**src/rtl/hamming_pkg.sv**
```systemverilog
// Shared constants and FSM state type for the Hamming (19,13) datapath.
package hamming_pkg;

  localparam int unsigned CW_WIDTH   = 19;
  localparam int unsigned DATA_WIDTH = 13;
  localparam int unsigned NUM_ROWS   = 8;
  localparam int unsigned OCC_W      = 4;

  // Row-store sweep controller states
  typedef enum logic {
    ST_IDLE  = 1'b0,
    ST_CLEAR = 1'b1
  } state_e;

  // Even-parity bit over a full codeword
  function automatic logic even_parity(input logic [CW_WIDTH-1:0] cw);
    return ^cw;
  endfunction

endpackage

```
**src/rtl/onehot_check.sv**
```systemverilog
// Combinational one-hot validator and binary encoder for a decoder row select.
module onehot_check
  import hamming_pkg::*;
#(
  parameter  int unsigned ROWS  = NUM_ROWS,
  localparam int unsigned IDX_W = $clog2(ROWS)
) (
  input  logic [ROWS-1:0]  row_select,
  output logic             is_onehot,
  output logic [IDX_W-1:0] row_index
);

  logic [IDX_W:0] ones;

  // Count set bits and OR-encode their positions; the index is meaningful only when one-hot
  always_comb begin
    ones      = '0;
    row_index = '0;
    for (int i = 0; i < int'(ROWS); i++) begin
      if (row_select[i]) begin
        ones      = ones + (IDX_W+1)'(1);
        row_index = row_index | IDX_W'(i);
      end
    end
    is_onehot = (ones == (IDX_W+1)'(1));
  end

endmodule

```
**src/rtl/codeword_row_store.sv**
```systemverilog
// Eight-row codeword register bank with occupancy tracking and a sequential clear sweep.
// Optional per-row even-parity storage is enabled with ROW_STORE_PARITY_EN.
module codeword_row_store
  import hamming_pkg::*;
#(
  parameter int unsigned WIDTH = CW_WIDTH,
  parameter int unsigned ROWS  = NUM_ROWS
) (
  input  logic             clk,
  input  logic             rst_n,
  input  logic [ROWS-1:0]  row_select,
  input  logic             wr_req,
  input  logic [WIDTH-1:0] wr_data,
  input  logic             rd_req,
  input  logic             clr_all,
  output logic [WIDTH-1:0] rd_data,
  output logic             rd_valid,
  output logic             rd_empty,
  output logic             rd_perr,
  output logic             sel_err,
  output logic [ROWS-1:0]  row_valid,
  output logic [OCC_W-1:0] occ_count,
  output logic             busy
);

  localparam int unsigned IDX_W = $clog2(ROWS);

  logic             is_onehot;
  logic [IDX_W-1:0] row_idx;

  state_e           state_q,    state_d;
  logic [IDX_W-1:0] cnt_q,      cnt_d;
  logic [WIDTH-1:0] mem_q [ROWS];
  logic [WIDTH-1:0] mem_d [ROWS];
  logic [ROWS-1:0]  valid_q,    valid_d;
  logic [OCC_W-1:0] occ_q,      occ_d;
  logic [WIDTH-1:0] rd_data_q,  rd_data_d;
  logic             rd_valid_q, rd_valid_d;
  logic             rd_empty_q, rd_empty_d;
  logic             sel_err_q,  sel_err_d;
  logic             busy_q,     busy_d;
`ifdef ROW_STORE_PARITY_EN
  logic [ROWS-1:0]  par_q,      par_d;
  logic             rd_perr_q,  rd_perr_d;
`endif

  onehot_check #(.ROWS(ROWS)) u_onehot (
    .row_select (row_select),
    .is_onehot  (is_onehot),
    .row_index  (row_idx)
  );

  // Next-state: request servicing in IDLE, one row zeroed per cycle in CLEAR
  always_comb begin
    state_d    = state_q;
    cnt_d      = cnt_q;
    mem_d      = mem_q;
    valid_d    = valid_q;
    rd_data_d  = rd_data_q;
    rd_valid_d = 1'b0;
    rd_empty_d = 1'b0;
    sel_err_d  = 1'b0;
    occ_d      = '0;
`ifdef ROW_STORE_PARITY_EN
    par_d      = par_q;
    rd_perr_d  = 1'b0;
`endif
    case (state_q)
      ST_IDLE: begin
        if ((wr_req || rd_req) && !is_onehot) begin
          sel_err_d = 1'b1;
        end
        // Read samples the old contents, so a same-row write is read-before-write
        if (rd_req) begin
          rd_valid_d = 1'b1;
          if (is_onehot) begin
            rd_data_d  = mem_q[row_idx];
            rd_empty_d = !valid_q[row_idx];
`ifdef ROW_STORE_PARITY_EN
            rd_perr_d  = even_parity(CW_WIDTH'(mem_q[row_idx])) != par_q[row_idx];
`endif
          end else begin
            rd_data_d  = '0;
            rd_empty_d = 1'b1;
          end
        end
        if (wr_req && is_onehot) begin
          mem_d[row_idx]   = wr_data;
          valid_d[row_idx] = 1'b1;
`ifdef ROW_STORE_PARITY_EN
          par_d[row_idx]   = even_parity(CW_WIDTH'(wr_data));
`endif
        end
        if (clr_all) begin
          state_d = ST_CLEAR;
          cnt_d   = '0;
        end
      end
      ST_CLEAR: begin
        mem_d[cnt_q]   = '0;
        valid_d[cnt_q] = 1'b0;
`ifdef ROW_STORE_PARITY_EN
        par_d[cnt_q]   = 1'b0;
`endif
        if (cnt_q == IDX_W'(ROWS - 1)) begin
          state_d = ST_IDLE;
          cnt_d   = '0;
        end else begin
          cnt_d = cnt_q + IDX_W'(1);
        end
      end
      default: begin
        state_d = ST_IDLE;
        cnt_d   = '0;
      end
    endcase
    // Popcount of next-state occupancy keeps occ_count aligned with row_valid
    for (int i = 0; i < int'(ROWS); i++) begin
      occ_d = occ_d + OCC_W'(valid_d[i]);
    end
    busy_d = (state_d == ST_CLEAR);
  end

  // State and output registers with synchronous active-low reset
  always_ff @(posedge clk) begin
    if (!rst_n) begin
      state_q    <= ST_IDLE;
      cnt_q      <= '0;
      for (int i = 0; i < int'(ROWS); i++) begin
        mem_q[i] <= '0;
      end
      valid_q    <= '0;
      occ_q      <= '0;
      rd_data_q  <= '0;
      rd_valid_q <= 1'b0;
      rd_empty_q <= 1'b0;
      sel_err_q  <= 1'b0;
      busy_q     <= 1'b0;
`ifdef ROW_STORE_PARITY_EN
      par_q      <= '0;
      rd_perr_q  <= 1'b0;
`endif
    end else begin
      state_q    <= state_d;
      cnt_q      <= cnt_d;
      mem_q      <= mem_d;
      valid_q    <= valid_d;
      occ_q      <= occ_d;
      rd_data_q  <= rd_data_d;
      rd_valid_q <= rd_valid_d;
      rd_empty_q <= rd_empty_d;
      sel_err_q  <= sel_err_d;
      busy_q     <= busy_d;
`ifdef ROW_STORE_PARITY_EN
      par_q      <= par_d;
      rd_perr_q  <= rd_perr_d;
`endif
    end
  end

  assign rd_data   = rd_data_q;
  assign rd_valid  = rd_valid_q;
  assign rd_empty  = rd_empty_q;
  assign sel_err   = sel_err_q;
  assign row_valid = valid_q;
  assign occ_count = occ_q;
  assign busy      = busy_q;
`ifdef ROW_STORE_PARITY_EN
  assign rd_perr   = rd_perr_q;
`else
  assign rd_perr   = 1'b0;
`endif

endmodule
```
**config.mk**
```make
export PLATFORM = ihp-sg13g2
export DESIGN_NAME = codeword_row_store
export DESIGN_NICKNAME = d
export VERILOG_FILES = /design/src/rtl/hamming_pkg.sv /design/src/rtl/onehot_check.sv /design/src/rtl/codeword_row_store.sv
export SDC_FILE = /design/constraint.sdc
export NUM_CORES = 1
export LEC_CHECK = 0
export BUFFER_PORTS_ARGS = -buffer_cell sg13g2_buf_2
export CORE_MARGIN = 20
export CORE_UTILIZATION = 55
export DETAILED_ROUTE_END_ITERATION = 10
export PLACE_DENSITY_LB_ADDON = 0.2
export SLEW_MARGIN = 25
export SYNTH_ARGS = -nofsm -noshare
export SYNTH_HDL_FRONTEND = slang
export SYNTH_SLANG_ARGS = --single-unit
export TNS_END_PERCENT = 100
```
**constraint.sdc**
```tcl
create_clock -name clk -period 2.4 [get_ports clk]
set_input_delay 0.24 -clock clk [delete_from_list [all_inputs] [get_ports clk]]
set_output_delay 0.24 -clock clk [all_outputs]
set_load 0.1 [all_outputs]
```
**ihp-sg13g2_excerpts/config.mk**
```make
# Some lines of ihp-sg13g2/config.mk
# The design's config.mk overrides what is set with ?=.
export DONT_USE_CELLS += \
sg13g2_lgcp_1 \
sg13g2_sighold \
sg13g2_slgcp_1 \
sg13g2_dfrbp_2
export IO_PLACER_V ?= Metal2
export IO_PLACER_H ?= Metal3
export MIN_ROUTING_LAYER    ?= Metal2
export MAX_ROUTING_LAYER    ?= Metal5
```
**ihp-sg13g2_excerpts/tech.lef**
```lef
# Some lines of ihp-sg13g2/lef/sg13g2_tech.lef
LAYER Metal1
  TYPE ROUTING ;
  DIRECTION HORIZONTAL ;
  PITCH 0.42 ;
  WIDTH 0.16 ;
END Metal1
LAYER Metal2
  TYPE ROUTING ;
  DIRECTION VERTICAL ;
  PITCH 0.48 ;
  WIDTH 0.20 ;
END Metal2
LAYER Metal3
  TYPE ROUTING ;
  DIRECTION HORIZONTAL ;
  PITCH 0.42 ;
  WIDTH 0.20 ;
END Metal3
LAYER Metal4
  TYPE ROUTING ;
  DIRECTION VERTICAL ;
  PITCH 0.48 ;
  WIDTH 0.20 ;
END Metal4
LAYER Metal5
  TYPE ROUTING ;
  DIRECTION HORIZONTAL ;
  PITCH 0.42 ;
  WIDTH 0.20 ;
END Metal5
# Some lines of ihp-sg13g2/lef/sg13g2_stdcell.lef
SITE CoreSite
  CLASS CORE ;
  SIZE 0.48 BY 3.78 ;
END CoreSite
```
**ihp-sg13g2_excerpts/setRC.tcl**
```tcl
# Some lines of ihp-sg13g2/setRC.tcl
# Resistance in kohm and capacitance in pF, per um of wire. Final timing uses extracted values instead.
set_layer_rc -layer Metal2 -resistance 2.53519E-03 -capacitance 1.69121E-04
set_layer_rc -layer Metal3 -resistance 1.54329E-03 -capacitance 1.82832E-04
set_layer_rc -layer Metal4 -resistance 6.31424E-04 -capacitance 1.66454E-04
set_layer_rc -layer Metal5 -resistance 6.84051E-04 -capacitance 8.57431E-05
set_wire_rc -signal -resistance 2.07259E-03 -capacitance 1.73072E-04
set_wire_rc -clock -resistance 2.48603E-03 -capacitance 1.44812E-04
```
**ihp-sg13g2_excerpts/cells.lib**
```liberty
/* An excerpt, not the whole library; the values are those that the flow read. Cells: for some kinds
   of gate, the type with the most instances after synthesis (run 1). It also covers part of the
   worst setup path after layout (run 1). Some of that path's arcs have their delay table, in full.
   Of an arc's conditions, only those that set its delay on the path are kept. Further tables are
   examples, with their first few index points only. Everything else is left out. */
/* ihp-sg13g2/lib/sg13g2_stdcell_typ_1p20V_25C.lib */
library (sg13g2_stdcell_typ_1p20V_25C) {
  delay_model : table_lookup;
  capacitive_load_unit (1,pf);
  leakage_power_unit : "1pW";
  time_unit : "1ns";
  voltage_unit : "1V";
  nom_temperature : 25;
  nom_voltage : 1.2;
  operating_conditions (sg13g2_stdcell_typ_1p20V_25C) {
    process : 1;
    temperature : 25;
    voltage : 1.2;
  }
  lu_table_template (TIMING_DELAY_7x7ds1) {
    variable_1 : input_net_transition;
    variable_2 : total_output_net_capacitance;
  }
  power_lut_template (passive_POWER_7x1ds1) {
    variable_1 : input_transition_time;
  }
  cell (sg13g2_a21o_1) {
    area : 12.7008;
    pin (X) {
      direction : "output";
      function : "((A1*A2)+B1)";
      timing () {
        related_pin : "A2";
        timing_sense : positive_unate;
        timing_type : combinational;
        when : "!B1";
        cell_rise (TIMING_DELAY_7x7ds1) {
          index_1 ("0.0186, 0.0966, 0.174, 0.3294, 0.6408, 1.263, 2.5074");
          index_2 ("0.001, 0.0234, 0.039, 0.0648, 0.108, 0.18, 0.3");
          values ( \
            "0.0846909, 0.155278, 0.199183, 0.271057, 0.390935, 0.59023, 0.922085", \
            "0.117911, 0.188922, 0.232824, 0.304773, 0.424575, 0.62442, 0.95584", \
            "0.142171, 0.214277, 0.258252, 0.330322, 0.450171, 0.649512, 0.981379", \
            "0.17877, 0.252846, 0.296815, 0.3688, 0.488619, 0.687889, 1.01985", \
            "0.232075, 0.311295, 0.355585, 0.427341, 0.546953, 0.74658, 1.07855", \
            "0.304253, 0.394796, 0.439326, 0.510855, 0.629981, 0.829792, 1.16153", \
            "0.400099, 0.509819, 0.556676, 0.629451, 0.749362, 0.949057, 1.28164" \
          );
        }
      }
    }
    pin (A1) {
      direction : "input";
      capacitance : 0.00271758;
    }
    pin (A2) {
      direction : "input";
      capacitance : 0.00280734;
    }
    pin (B1) {
      direction : "input";
      capacitance : 0.00263163;
    }
  }
  cell (sg13g2_a22oi_1) {
    area : 10.8486;
    cell_leakage_power : 138.865;
    pin (Y) {
      direction : "output";
      function : "!((A1*A2)+(B1*B2))";
    }
    pin (A1) {
      direction : "input";
      capacitance : 0.00310361;
    }
    pin (A2) {
      direction : "input";
      capacitance : 0.00309569;
    }
    pin (B1) {
      direction : "input";
      capacitance : 0.00303787;
    }
    pin (B2) {
      direction : "input";
      capacitance : 0.00301539;
    }
  }
  cell (sg13g2_dfrbpq_1) {
    area : 48.9888;
    cell_leakage_power : 510.516;
    pin (Q) {
      direction : "output";
      function : "IQ";
    }
    pin (CLK) {
      direction : "input";
      capacitance : 0.00276968;
      internal_power () {
        rise_power (passive_POWER_7x1ds1) {
          index_1 ("0.0186, 0.0966");
          values ( \
            "0.0110468, 0.0106605" \
          );
        }
      }
    }
    pin (D) {
      direction : "input";
      capacitance : 0.00141962;
    }
    pin (RESET_B) {
      direction : "input";
      capacitance : 0.00508666;
    }
    ff (IQ,IQN) {
      clear : "RESET_B'";
      clocked_on : "CLK";
      next_state : "D";
    }
  }
  cell (sg13g2_nand2_1) {
    area : 7.2576;
    pin (Y) {
      direction : "output";
      function : "!(A*B)";
      timing () {
        related_pin : "B";
        timing_sense : negative_unate;
        timing_type : combinational;
        cell_fall (TIMING_DELAY_7x7ds1) {
          index_1 ("0.0186, 0.0966, 0.174, 0.3294, 0.6408, 1.263, 2.5074");
          index_2 ("0.001, 0.0234, 0.039, 0.0648, 0.108, 0.18, 0.3");
          values ( \
            "0.0350609, 0.128175, 0.191859, 0.297118, 0.473446, 0.766725, 1.25585", \
            "0.0596944, 0.16506, 0.229528, 0.335047, 0.5114, 0.805367, 1.2942", \
            "0.0739712, 0.196359, 0.264002, 0.370969, 0.547623, 0.84148, 1.33094", \
            "0.0923331, 0.247586, 0.323694, 0.43819, 0.618674, 0.913244, 1.40263", \
            "0.116725, 0.327295, 0.421046, 0.55329, 0.750662, 1.05624, 1.54838", \
            "0.151386, 0.445147, 0.56843, 0.735453, 0.970356, 1.31214, 1.83084", \
            "0.202186, 0.606791, 0.781096, 1.00635, 1.30755, 1.72415, 2.31785" \
          );
        }
      }
    }
    pin (A) {
      direction : "input";
      capacitance : 0.00288593;
    }
    pin (B) {
      direction : "input";
      capacitance : 0.00297812;
    }
  }
  cell (sg13g2_nor2_1) {
    area : 7.2576;
    cell_leakage_power : 82.9235;
    pin (Y) {
      direction : "output";
      function : "!(A+B)";
    }
    pin (A) {
      direction : "input";
      capacitance : 0.00304068;
    }
    pin (B) {
      direction : "input";
      capacitance : 0.00291906;
    }
  }
}
```
### The excerpt's cells in the synthesized netlist (run 1)

Instances and area
* a22oi_1: number 191, area 2072.1 um^2
* dfrbpq_1: number 190, area 9307.9 um^2
* nor2_1: number 152, area 1103.2 um^2
* nand2_1: number 93, area 675.0 um^2
* a21o_1: number 7, area 88.9 um^2
* other types (38): number 435, area 4229.4 um^2
* all cells: number 1068, area 17476.3 um^2

### Cell delays on the worst setup path of the routed design (run 1)

Extracted parasitics: loads include the wires, and delays are computed at the effective capacitance, not at the whole load.

* kind: register to register
* launch clock arrival: 0.3696 ns

Arcs
* dfrbpq_1: pins CLK -> Q, transitions rise -> rise, input wire delay 0.0000 ns, slew at the input 0.0308 ns, output load 0.0232 pF, cell delay 0.2266 ns, output arrival 0.5962 ns
* buf_1: pins A -> X, transitions rise -> rise, input wire delay 0.0005 ns, slew at the input 0.1004 ns, output load 0.0387 pF, cell delay 0.1927 ns, output arrival 0.7894 ns
* nor2b_1: pins B_N -> Y, transitions rise -> rise, input wire delay 0.0004 ns, slew at the input 0.1628 ns, output load 0.0168 pF, cell delay 0.2169 ns, output arrival 1.0066 ns
* nand2_1: pins A -> Y, transitions rise -> fall, input wire delay 0.0001 ns, slew at the input 0.1611 ns, output load 0.0139 pF, cell delay 0.1394 ns, output arrival 1.1461 ns
* nand2_1: pins B -> Y, transitions fall -> rise, input wire delay 0.0003 ns, slew at the input 0.1125 ns, output load 0.0040 pF, cell delay 0.0665 ns, output arrival 1.2129 ns
* nand2_1: pins B -> Y, transitions rise -> fall, input wire delay 0.0000 ns, slew at the input 0.0471 ns, output load 0.0104 pF, cell delay 0.0848 ns, output arrival 1.2977 ns
* a21o_1: pins B1 -> X, transitions fall -> fall, input wire delay 0.0000 ns, slew at the input 0.0945 ns, output load 0.0138 pF, cell delay 0.1586 ns, output arrival 1.4564 ns
* a221oi_1: pins B2 -> Y, transitions fall -> rise, input wire delay 0.0002 ns, slew at the input 0.0592 ns, output load 0.0071 pF, cell delay 0.1768 ns, output arrival 1.6334 ns
* xnor2_1: pins A -> Y, transitions rise -> rise, input wire delay 0.0001 ns, slew at the input 0.1541 ns, output load 0.0237 pF, cell delay 0.2407 ns, output arrival 1.8742 ns
* nor2_2: pins B -> Y, transitions rise -> fall, input wire delay 0.0002 ns, slew at the input 0.2212 ns, output load 0.0110 pF, cell delay 0.0843 ns, output arrival 1.9586 ns
* and3_2: pins B -> X, transitions fall -> fall, input wire delay 0.0001 ns, slew at the input 0.0589 ns, output load 0.0188 pF, cell delay 0.1247 ns, output arrival 2.0834 ns
* nor4_2: pins C -> Y, transitions fall -> rise, input wire delay 0.0002 ns, slew at the input 0.0450 ns, output load 0.0068 pF, cell delay 0.1343 ns, output arrival 2.2179 ns
* a21o_1: pins A2 -> X, transitions rise -> rise, input wire delay 0.0001 ns, slew at the input 0.1324 ns, output load 0.0030 pF, cell delay 0.1357 ns, output arrival 2.3537 ns

* arrival: 2.3537 ns
* required time: 2.6506 ns
* slack: 0.2969 ns

==> reports/results.ini, run 1 <==
[sta]
final.setup.tns_ns = 0
drv_fanout = 1
maxSlewHeadroom_pct = 82.0
hold_viol_final = 0
tightest_slew_ns = 0.451
fin_skew_ns = 0.0111
fmax_mhz = 475
worst_slack_ns = 0.297
rsz0062_at_grt = false
min_period_ns = 2.10
slew_violations = 0
min_period_over_period_pct = 87.6
finalSetupViolations = 0

[cts]
cts_tree = done
clock-sinks = 190
cts_setup_buffers = 0
htreeDepth = 5
insertion_delay_ns = 0.38
cts_made_buffers = 49
cts-root-buf = buf_8
postCtsHoldBufs = 0
cts_resized = 0
clk_pin_slew_worst_paths_ns = 0.03
clock_path_buffers = 3

[setup_path]
r2r-end = occ_count[2]
critPathTopFamily = simple AND/OR/NAND/NOR gates
slowest_delay_ns = 0.24
cpMaxStageDelayCell = xnor2_1
r2r_setup_slack_ns = 0.30
startpoint_type = register
ff2ff_path_depth = 12
crit_chain = buf_1 > nor2b_1 > nand2_1 > nand2_1 > nand2_1 > a21o_1 > a221oi_1 > xnor2_1 > nor2_2 > and3_2 > nor4_2 > a21o_1
cp_common_cell = nand2_1
path_class = register to register
r2r_start = busy
worst-endpoint-arrival_ns = 2.35
cp.buffers_inverters = 1
required_ns = 2.65
endpoint_kind = register
cp-startpoint = busy
cp_max_fo = 8

[pwr]
power.density_nw_per_um2 = 365
ir_worst_vdd_v = 0.00597
p_leak_nw = 740
power_w = 0.00762

[yosys]
synth_ff_type = dfrbpq_1
synth_largest_type_area_fraction_pct = 53.3
yosysMostFrequentCell = a22oi_1
syn_avg_cell_area_um2 = 16.4
synth.area.top_cells = dfrbpq_1, a22oi_1, nor2_1
yosysSeqAreaShare_pct = 53.3
ys_seq_elements = 190
synth_area_um2 = 17500
yosys-top-cells-count = a22oi_1, dfrbpq_1, nor2_1, nand2_1, buf_1
yosysWarnings = 1
yosysTopAreaCell = dfrbpq_1
synthCells = 1068
yosysUniqueCellTypes = 43

[place]
io_buffers = 66
place_inst = 1341
place_ws_ns = 0.128
hpwl_um = 31600
gp_congestion = 0.524

[cells_and_area]
area_growth_syn_to_layout_pct = 19.5
stdcell_count = 1392
drive_gt1_share_pct = 10.2
nets = 1424
num_antenna_cells = 0
utilization_pct = 67.5

[floorplan]
tap_cells = 0
initial_core_util_pct = 56.5
die_h_um = 218
num_rows = 46
die-area_um2 = 47700
core_area_um2 = 31000
dieWidth_um = 218
io_pins = 68

[grt]
grt_pass1_vias = 8862
grt_pass1_wl_um = 63100
grt_overflow = 0
grt_max_degree = 17
antenna_found_initial = 0
globalRouteTotalUtil_pct = 11.5

[drt]
drt_iter0_markers = 666
drt-pass1-iter-count = 5
wl_per_cell_um = 29.4
remaining_drc_errors = 0
ant_nets = 0
wl_um = 41000
viasPerCell = 6.41
num_vias = 8921

[status]
violations = fanout limit
outcome = complete, but fails checks

[hold_path]
worstHoldStart = wr_data[9]
hold-path-cell-count = 3
min_to = mem_q[9]
hp-class = input port to register

[job]
max-cap-violations = 0

[through the flow]
stage          cell area [um^2]  hold slack (ns)
2_1_floorplan             18900            0.274
4_1_cts                   20900           0.0450
5_1_grt                   20900           0.0435
3_5_place_dp              19400            0.290
3_3_place_gp              19400            0.283
6_report                  20900           0.0661
[worst max path at each step]
| stage | end | depth (start not counted) |
|---|---|---|
| final | occ_count[2] | 12 |
| after global placement | mem_q[66] | 11 |
| after CTS | occ_count[2] | 12 |
| after detailed placement | mem_q[72] | 11 |
| after global routing | occ_count[1] | 12 |
| after floorplan | occ_count[2] | 10 |
[metal layers]
layer	wire length [um]	share of wire, %	global-route usage (%)
Metal2	19800	48	28.6
Metal3	17400	43	17.5
Metal4	3530	8.6	1.24
Metal5	171	0.42	0
[state kept, by name, indices dropped and copies added, names as in the netlist]
name / flops
mem_q: 152
rd_data: 19
cnt_q: 3
busy: 1
occ_count: 4
rd_valid: 1
row_valid: 8
rd_empty: 1
sel_err: 1
[tightest hold or removal path, delay by kind of cell]
kind	cells	cell delay, ns
AND/OR/NAND/NOR	1	0.03
AO/OA/AOI/OAI	1	0.07
buffers and inverters	1	0.07
[layout make-up]
cell class                      count  area, um^2
Fill cell                        1513       10100
Sequential cell                   190        9310
Multi-Input combinational cell    743        6990
Timing Repair Buffer              197        1570
Clock buffer                       49        1500
Tie cell                          191        1390
Inverter                           20         114
Clock inverter                      2        10.9
[power by group]
part	total (W)	internal, W	switching, W
clock network	0.00296	0.00198	0.000976
logic	0.000339	0.0000909	0.000248
registers	0.00433	0.00432	0.0000100
[logic make-up after synthesis]
logic type	synth area share, %
AO/OA/AOI/OAI	17.8
XOR/XNOR	0.748
buffers and inverters	6.68
flip-flops	53.3
multiplexers	1.06
other	0.0831
AND/OR/NAND/NOR	20.4
[placed cells by master, fill, tap and decap left out, types with 2 or more instances in the layout]
cell type and instances:
a21oi_1 61, or2_1 9, buf_8 33, nor2b_1 29, tiehi 190, nand2b_1 27, nor4_2 3, or3_1 2
nand2_1 93, nand3_1 23, o21ai_1 30, buf_2 79, nand4_1 15, buf_16 16, a22oi_1 191, mux2_2 2
nor4_1 4, inv_1 21, xnor2_1 6, nor3_1 22, nor2_1 152, dfrbpq_1 190, nand3b_1 5, a221oi_1 6
buf_1 118, mux2_1 8, and2_1 33, a21o_1 7, xor2_1 3, and3_1 2
No activity file was read; power rests on OpenSTA's default activity.
==> run 2: changes to the inputs <==
Settings changed: RECOVER_POWER from default to 100.
==> reports/results.ini, run 2 (synthesis results as in run 1) <==
[setup_path]
r2r_start = busy  ; unchanged
endpoint_kind = register  ; unchanged
cp_max_fo = 8  ; unchanged
required_ns = 2.65  ; about the same
r2r-end = occ_count[2]  ; unchanged
startpoint_type = register  ; unchanged
path_class = register to register  ; unchanged
worst-endpoint-arrival_ns = 2.37  ; was 2.35 ns
ff2ff_path_depth = 12  ; unchanged
r2r_setup_slack_ns = 0.28  ; was 0.30 ns

[pwr]
clockPowerShare_pct = 38.8  ; about the same
p_leak_nw = 740  ; about the same
power.density_nw_per_um2 = 366  ; was 365 nW/um^2
internal_power_w = 0.00639  ; about the same
power_switching_w = 0.00123  ; about the same
ir_worst_vdd_v = 0.00594  ; was 0.00597 V
p_comb_share_pct = 4.4  ; about the same
seqPwrFrac_pct = 56.8  ; about the same
switching_share_pct = 16.2  ; about the same

[grt]
grt_max_degree = 17  ; unchanged
grt_pass1_vias = 8862  ; unchanged
antenna_found_initial = 0  ; unchanged
grt_pass1_wl_um = 63100  ; unchanged
globalRouteTotalUtil_pct = 11.5  ; unchanged
grt_overflow = 0  ; unchanged

[floorplan]
die-area_um2 = 47700  ; unchanged
initial_core_util_pct = 56.5  ; unchanged
tap_cells = 0  ; unchanged
die_h_um = 218  ; unchanged
num_rows = 46  ; unchanged
core_area_um2 = 31000  ; unchanged
io_pins = 68  ; unchanged
dieWidth_um = 218  ; unchanged

[sta]
min_period_over_period_pct = 88.5  ; was 87.6%
min_period_ns = 2.12  ; was 2.10 ns
tightest_slew_ns = 0.460  ; was 0.451 ns
rsz0062_at_grt = false  ; unchanged
fin_skew_ns = 0.0105  ; was 0.0111 ns
finalSetupViolations = 0  ; unchanged
final.setup.tns_ns = 0  ; unchanged
drv_fanout = 1  ; unchanged
fmax_mhz = 471  ; was 475 MHz
maxSlewHeadroom_pct = 81.6  ; was 82.0%
slew_violations = 0  ; unchanged
hold_viol_final = 0  ; unchanged

[drt]
drt_iter0_markers = 690  ; was 666
wl_per_cell_um = 29.5  ; was 29.4 um
viasPerCell = 6.42  ; was 6.41
wl_um = 41000  ; about the same
ant_nets = 0  ; unchanged
num_vias = 8943  ; was 8,921
drt-pass1-iter-count = 5  ; unchanged
remaining_drc_errors = 0  ; unchanged

[cts]
cts_made_buffers = 49  ; unchanged
postCtsHoldBufs = 0  ; unchanged
insertion_delay_ns = 0.38  ; about the same
cts-root-buf = buf_8  ; unchanged
cts_tree = done  ; unchanged
htreeDepth = 5  ; unchanged
clock_path_buffers = 3  ; unchanged
clk_pin_slew_worst_paths_ns = 0.03  ; about the same
cts_setup_buffers = 0  ; unchanged
cts_resized = 0  ; unchanged
clock-sinks = 190  ; unchanged

[cells_and_area]
stdcell_count = 1392  ; unchanged
area_growth_syn_to_layout_pct = 19.0  ; was 19.5%
final_common_cell = a22oi_1  ; unchanged
drive_gt1_share_pct = 6.90  ; was 10.2%
top_register = mem_q  ; unchanged
fill_cells = 1529  ; was 1,513
layout_common_cells = a22oi_1, dfrbpq_1, tiehi  ; unchanged
num_antenna_cells = 0  ; unchanged
nets = 1424  ; unchanged
largest_register_ffs = 152  ; unchanged

[place]
gp_congestion = 0.524  ; unchanged
io_buffers = 66  ; unchanged
hpwl_um = 31600  ; unchanged
place_inst = 1341  ; unchanged

[hold_path]
worstHoldStart = wr_data[8]  ; was wr_data[9]
hold-path-cell-count = 3  ; unchanged
hp-class = input port to register  ; unchanged
min_to = mem_q[8]  ; was mem_q[9]

[status]
violations = fanout limit  ; unchanged
outcome = complete, but fails checks  ; unchanged

[job]
max-cap-violations = 0  ; unchanged

## run 2: cell types whose count changed in the layout (fill, tap and decap cells not counted)
| cell | before | now |
|---|---|---|
| and3_1 | 2 | 3 |
| and3_2 | 1 | 0 |
| buf_1 | 118 | 161 |
| buf_2 | 79 | 36 |
| nor2_1 | 152 | 153 |
| nor2_2 | 1 | 0 |
| nor3_1 | 22 | 23 |
| nor3_2 | 1 | 0 |
## run 2: worst max-delay path by stage
| stage | start | end | slack [ns] | cells after the start |
|---|---|---|---|---|
| after floorplan | busy | occ_count[2] | 0.38 | 10 |
| after global placement | row_select[3] | mem_q[66] | 0.15 | 11 |
| after detailed placement | row_select[3] | mem_q[72] | 0.13 | 11 |
| after CTS | busy | occ_count[2] | 0.36 | 12 |
| after global routing | row_select[3] | mem_q[66] | 0.16 | 11 |
| final | busy | occ_count[2] | 0.28 | 12 |
## run 2: final cells by class
class	instances	area (um^2)	share of cell area [%]
Multi-Input combinational cell	743	6980	33.6
Timing Repair Buffer	197	1500	7.19
Sequential cell	190	9310	44.7
Tie cell	191	1390	6.66
Clock buffer	49	1500	7.23
Clock inverter	2	10.9	0.0523
Inverter	20	114	0.549
## run 2: worst max-delay path, stage by stage, from the launching register on
cell      delay [ns]
dfrbpq_1        0.23
buf_1           0.19
nor2b_1         0.22
nand2_1         0.14
nand2_1         0.07
nand2_1         0.09
a21o_1          0.16
a221oi_1        0.18
xnor2_1         0.22
nor2_1          0.10
and3_1          0.14
nor4_2          0.14
a21o_1          0.14
## run 2: per-stage QoR
step | total power [W] | area (um^2) | hold slack (ns) | utilization (%) | setup slack [ns]
after floorplan | 0.00460 | 18900 | 0.274 | - | 0.378
after global placement | 0.00469 | 19400 | 0.283 | 62.6 | 0.153
after detailed placement | 0.00469 | 19400 | 0.290 | 62.6 | 0.128
after CTS | 0.00762 | 20900 | 0.0450 | 67.5 | 0.363
after global routing | 0.00780 | 20800 | 0.0435 | 67.2 | 0.160
final | 0.00762 | 20800 | 0.0660 | 67.2 | 0.276
## run 2: power by group through the flow
stage / registers (W) / logic [W] / clock network [W]
global placement: 0.00436 / 0.000325 / 0
CTS: 0.00433 / 0.000329 / 0.00297
global route: 0.00433 / 0.000371 / 0.00310
detailed placement: 0.00436 / 0.000327 / 0
floorplan: 0.00438 / 0.000226 / 0
finish: 0.00433 / 0.000338 / 0.00296
## run 2: layer usage
metal | vias to the layer above | wire [um] | global-route usage [%] | part of all wire, %
Metal1 | 4358 | - | - | -
Metal2 | 4096 | 19700 | 28.6 | 48
Metal3 | 475 | 17500 | 17.5 | 43
Metal4 | 14 | 3710 | 1.24 | 9.0
Metal5 | - | 58 | 0 | 0.14
==> run 3: changes to the inputs <==
Settings changed: CTS_CLUSTER_SIZE from default to 7, PLACE_DENSITY from default to 0.78, PLACE_DENSITY_LB_ADDON 0.2 to default.
==> reports/results.ini, run 3 (synthesis results as in run 1) <==
[grt]
top_usage_layer = Metal2  ; unchanged
use_metal2_pct = 30.0  ; was 28.6%
grt_util_metal4_pct = 1.01  ; was 1.24%
grt_pass1_wl_um = 63200  ; was 63,100 um
use_metal3_pct = 17.0  ; was 17.5%
grt_max_degree = 17  ; unchanged
antenna_found_initial = 0  ; unchanged
grt_overflow = 0  ; unchanged
globalRouteTotalUtil_pct = 11.6  ; was 11.5%
grt_pass1_vias = 8712  ; was 8,862

[cells_and_area]
final_common_cell = a22oi_1  ; unchanged
stdcell_count = 1385  ; was 1,392
final_area_um2 = 20700  ; was 20,800 um^2
num_antenna_cells = 0  ; unchanged
largest_register_ffs = 152  ; unchanged
nets = 1417  ; was 1,424
layout_common_cells = a22oi_1, dfrbpq_1, tiehi  ; unchanged
top_register = mem_q  ; unchanged
fill_cells = 1551  ; was 1,529
drive_gt1_share_pct = 6.43  ; was 6.90%
area_growth_syn_to_layout_pct = 18.6  ; was 19.0%
utilization_pct = 67.0  ; was 67.2%

[drt]
ant_nets = 0  ; unchanged
drt_iter0_markers = 728  ; was 690
wl_per_cell_um = 30.1  ; was 29.5 um
num_vias = 8903  ; was 8,943
remaining_drc_errors = 0  ; unchanged
drt-pass1-iter-count = 5  ; unchanged
wl_um = 41700  ; was 41,000 um
viasPerCell = 6.43  ; was 6.42

[cts]
htreeDepth = 5  ; unchanged
clk_pin_slew_worst_paths_ns = 0.03  ; about the same
cts_made_buffers = 49  ; unchanged
cts-root-buf = buf_8  ; unchanged
postCtsHoldBufs = 0  ; unchanged
cts_tree = done  ; unchanged
cts_setup_buffers = 0  ; unchanged
cts_resized = 0  ; unchanged
clock_path_buffers = 3  ; unchanged
insertion_delay_ns = 0.38  ; about the same
clock-sinks = 190  ; unchanged

[floorplan]
die_h_um = 218  ; unchanged
num_rows = 46  ; unchanged
core_area_um2 = 31000  ; unchanged
initial_core_util_pct = 56.5  ; unchanged
die-area_um2 = 47700  ; unchanged
dieWidth_um = 218  ; unchanged
io_pins = 68  ; unchanged
tap_cells = 0  ; unchanged

[setup_path]
r2r-end = occ_count[2]  ; unchanged
path_class = register to register  ; unchanged
crit_end = occ_count[2]  ; unchanged
startpoint_type = register  ; unchanged
r2r_start = busy  ; unchanged
r2r_setup_slack_ns = 0.25  ; was 0.28 ns
ff2ff_path_depth = 12  ; unchanged
required_ns = 2.66  ; was 2.65 ns
worst-endpoint-arrival_ns = 2.41  ; was 2.37 ns
cp_max_fo = 7  ; was 8
endpoint_kind = register  ; unchanged
cp-startpoint = busy  ; unchanged

[sta]
tightest_slew_ns = 0.448  ; was 0.460 ns
fmax_mhz = 465  ; was 471 MHz
maxSlewHeadroom_pct = 82.1  ; was 81.6%
min_period_ns = 2.15  ; was 2.12 ns
drv_fanout = 1  ; unchanged
rsz0062_at_grt = false  ; unchanged
finalSetupViolations = 0  ; unchanged
final.setup.tns_ns = 0  ; unchanged
hold_viol_final = 0  ; unchanged
slew_violations = 0  ; unchanged
min_period_over_period_pct = 89.6  ; was 88.5%
fin_skew_ns = 0.00703  ; was 0.0105 ns

[place]
place_inst = 1334  ; was 1,341
place_area_um2 = 19400  ; about the same
hpwl_um = 31900  ; was 31,600 um
io_buffers = 66  ; unchanged
gp_congestion = 0.538  ; was 0.524

[status]
outcome = complete, but fails checks  ; unchanged
violations = fanout limit  ; unchanged

[pwr]
power.density_nw_per_um2 = 368  ; was 366 nW/um^2
p_leak_nw = 740  ; about the same
ir_worst_vdd_v = 0.00538  ; was 0.00594 V

[hold_path]
hp-class = input port to register  ; unchanged
worstHoldStart = wr_data[8]  ; unchanged

[job]
max-cap-violations = 0  ; unchanged

run 3: changes by cell type in the layout (fill, tap and decap cells not counted), sizes merged:
cell / delta
buf: -7
run 3: worst min path at each step:
stage | endpoint | slack (ns) | depth (start not counted)
global route | mem_q[14] | 0.04 | 3
global placement | mem_q[94] | 0.28 | 2
CTS | mem_q[8] | 0.03 | 3
detailed placement | rd_data[11] | 0.29 | 2
finish | mem_q[8] | 0.05 | 3
floorplan | mem_q[94] | 0.27 | 2
run 3: power breakdown:
part	total, W	internal, W	switching [W]
Sequential	0.00433	0.00432	0.0000108
Combinational	0.000337	0.0000903	0.000247
Clock	0.00297	0.00198	0.000993
run 3: final cells by class:
cell class | instances | area (um^2) | area share [%]
Clock inverter | 2 | 10.9 | 0.0525
Multi-Input combinational cell | 743 | 6970 | 33.6
Tie cell | 191 | 1390 | 6.68
Inverter | 20 | 114 | 0.551
Clock buffer | 49 | 1500 | 7.25
Timing Repair Buffer | 190 | 1450 | 6.99
Sequential cell | 190 | 9310 | 44.9
run 3: through the flow:
| stage | hold WS (ns) | total power, W | setup slack [ns] |
|---|---|---|---|
| 3_3_place_gp | 0.283 | 0.00469 | 0.220 |
| 2_1_floorplan | 0.274 | 0.00460 | 0.378 |
| 4_1_cts | 0.0331 | 0.00764 | 0.313 |
| 6_report | 0.0516 | 0.00764 | 0.250 |
| 5_1_grt | 0.0433 | 0.00782 | 0.0798 |
| 3_5_place_dp | 0.287 | 0.00470 | 0.0940 |
run 3: worst max-delay path: stages, from the launching register on:
cell	delay, ns
dfrbpq_1	0.26
buf_1	0.19
nor2b_1	0.23
nand2_1	0.14
nand2_1	0.06
nand2_1	0.08
a21o_1	0.15
a221oi_1	0.18
xnor2_1	0.22
nor2_1	0.11
and3_1	0.13
nor4_2	0.13
a21o_1	0.13
run 3: per-layer routing:
| metal | routed length (um) | share of wire, % |
|---|---|---|
| Metal5 | 160 | 0.38 |
| Metal4 | 3050 | 7.3 |
| Metal3 | 17400 | 42 |
| Metal2 | 21100 | 51 |
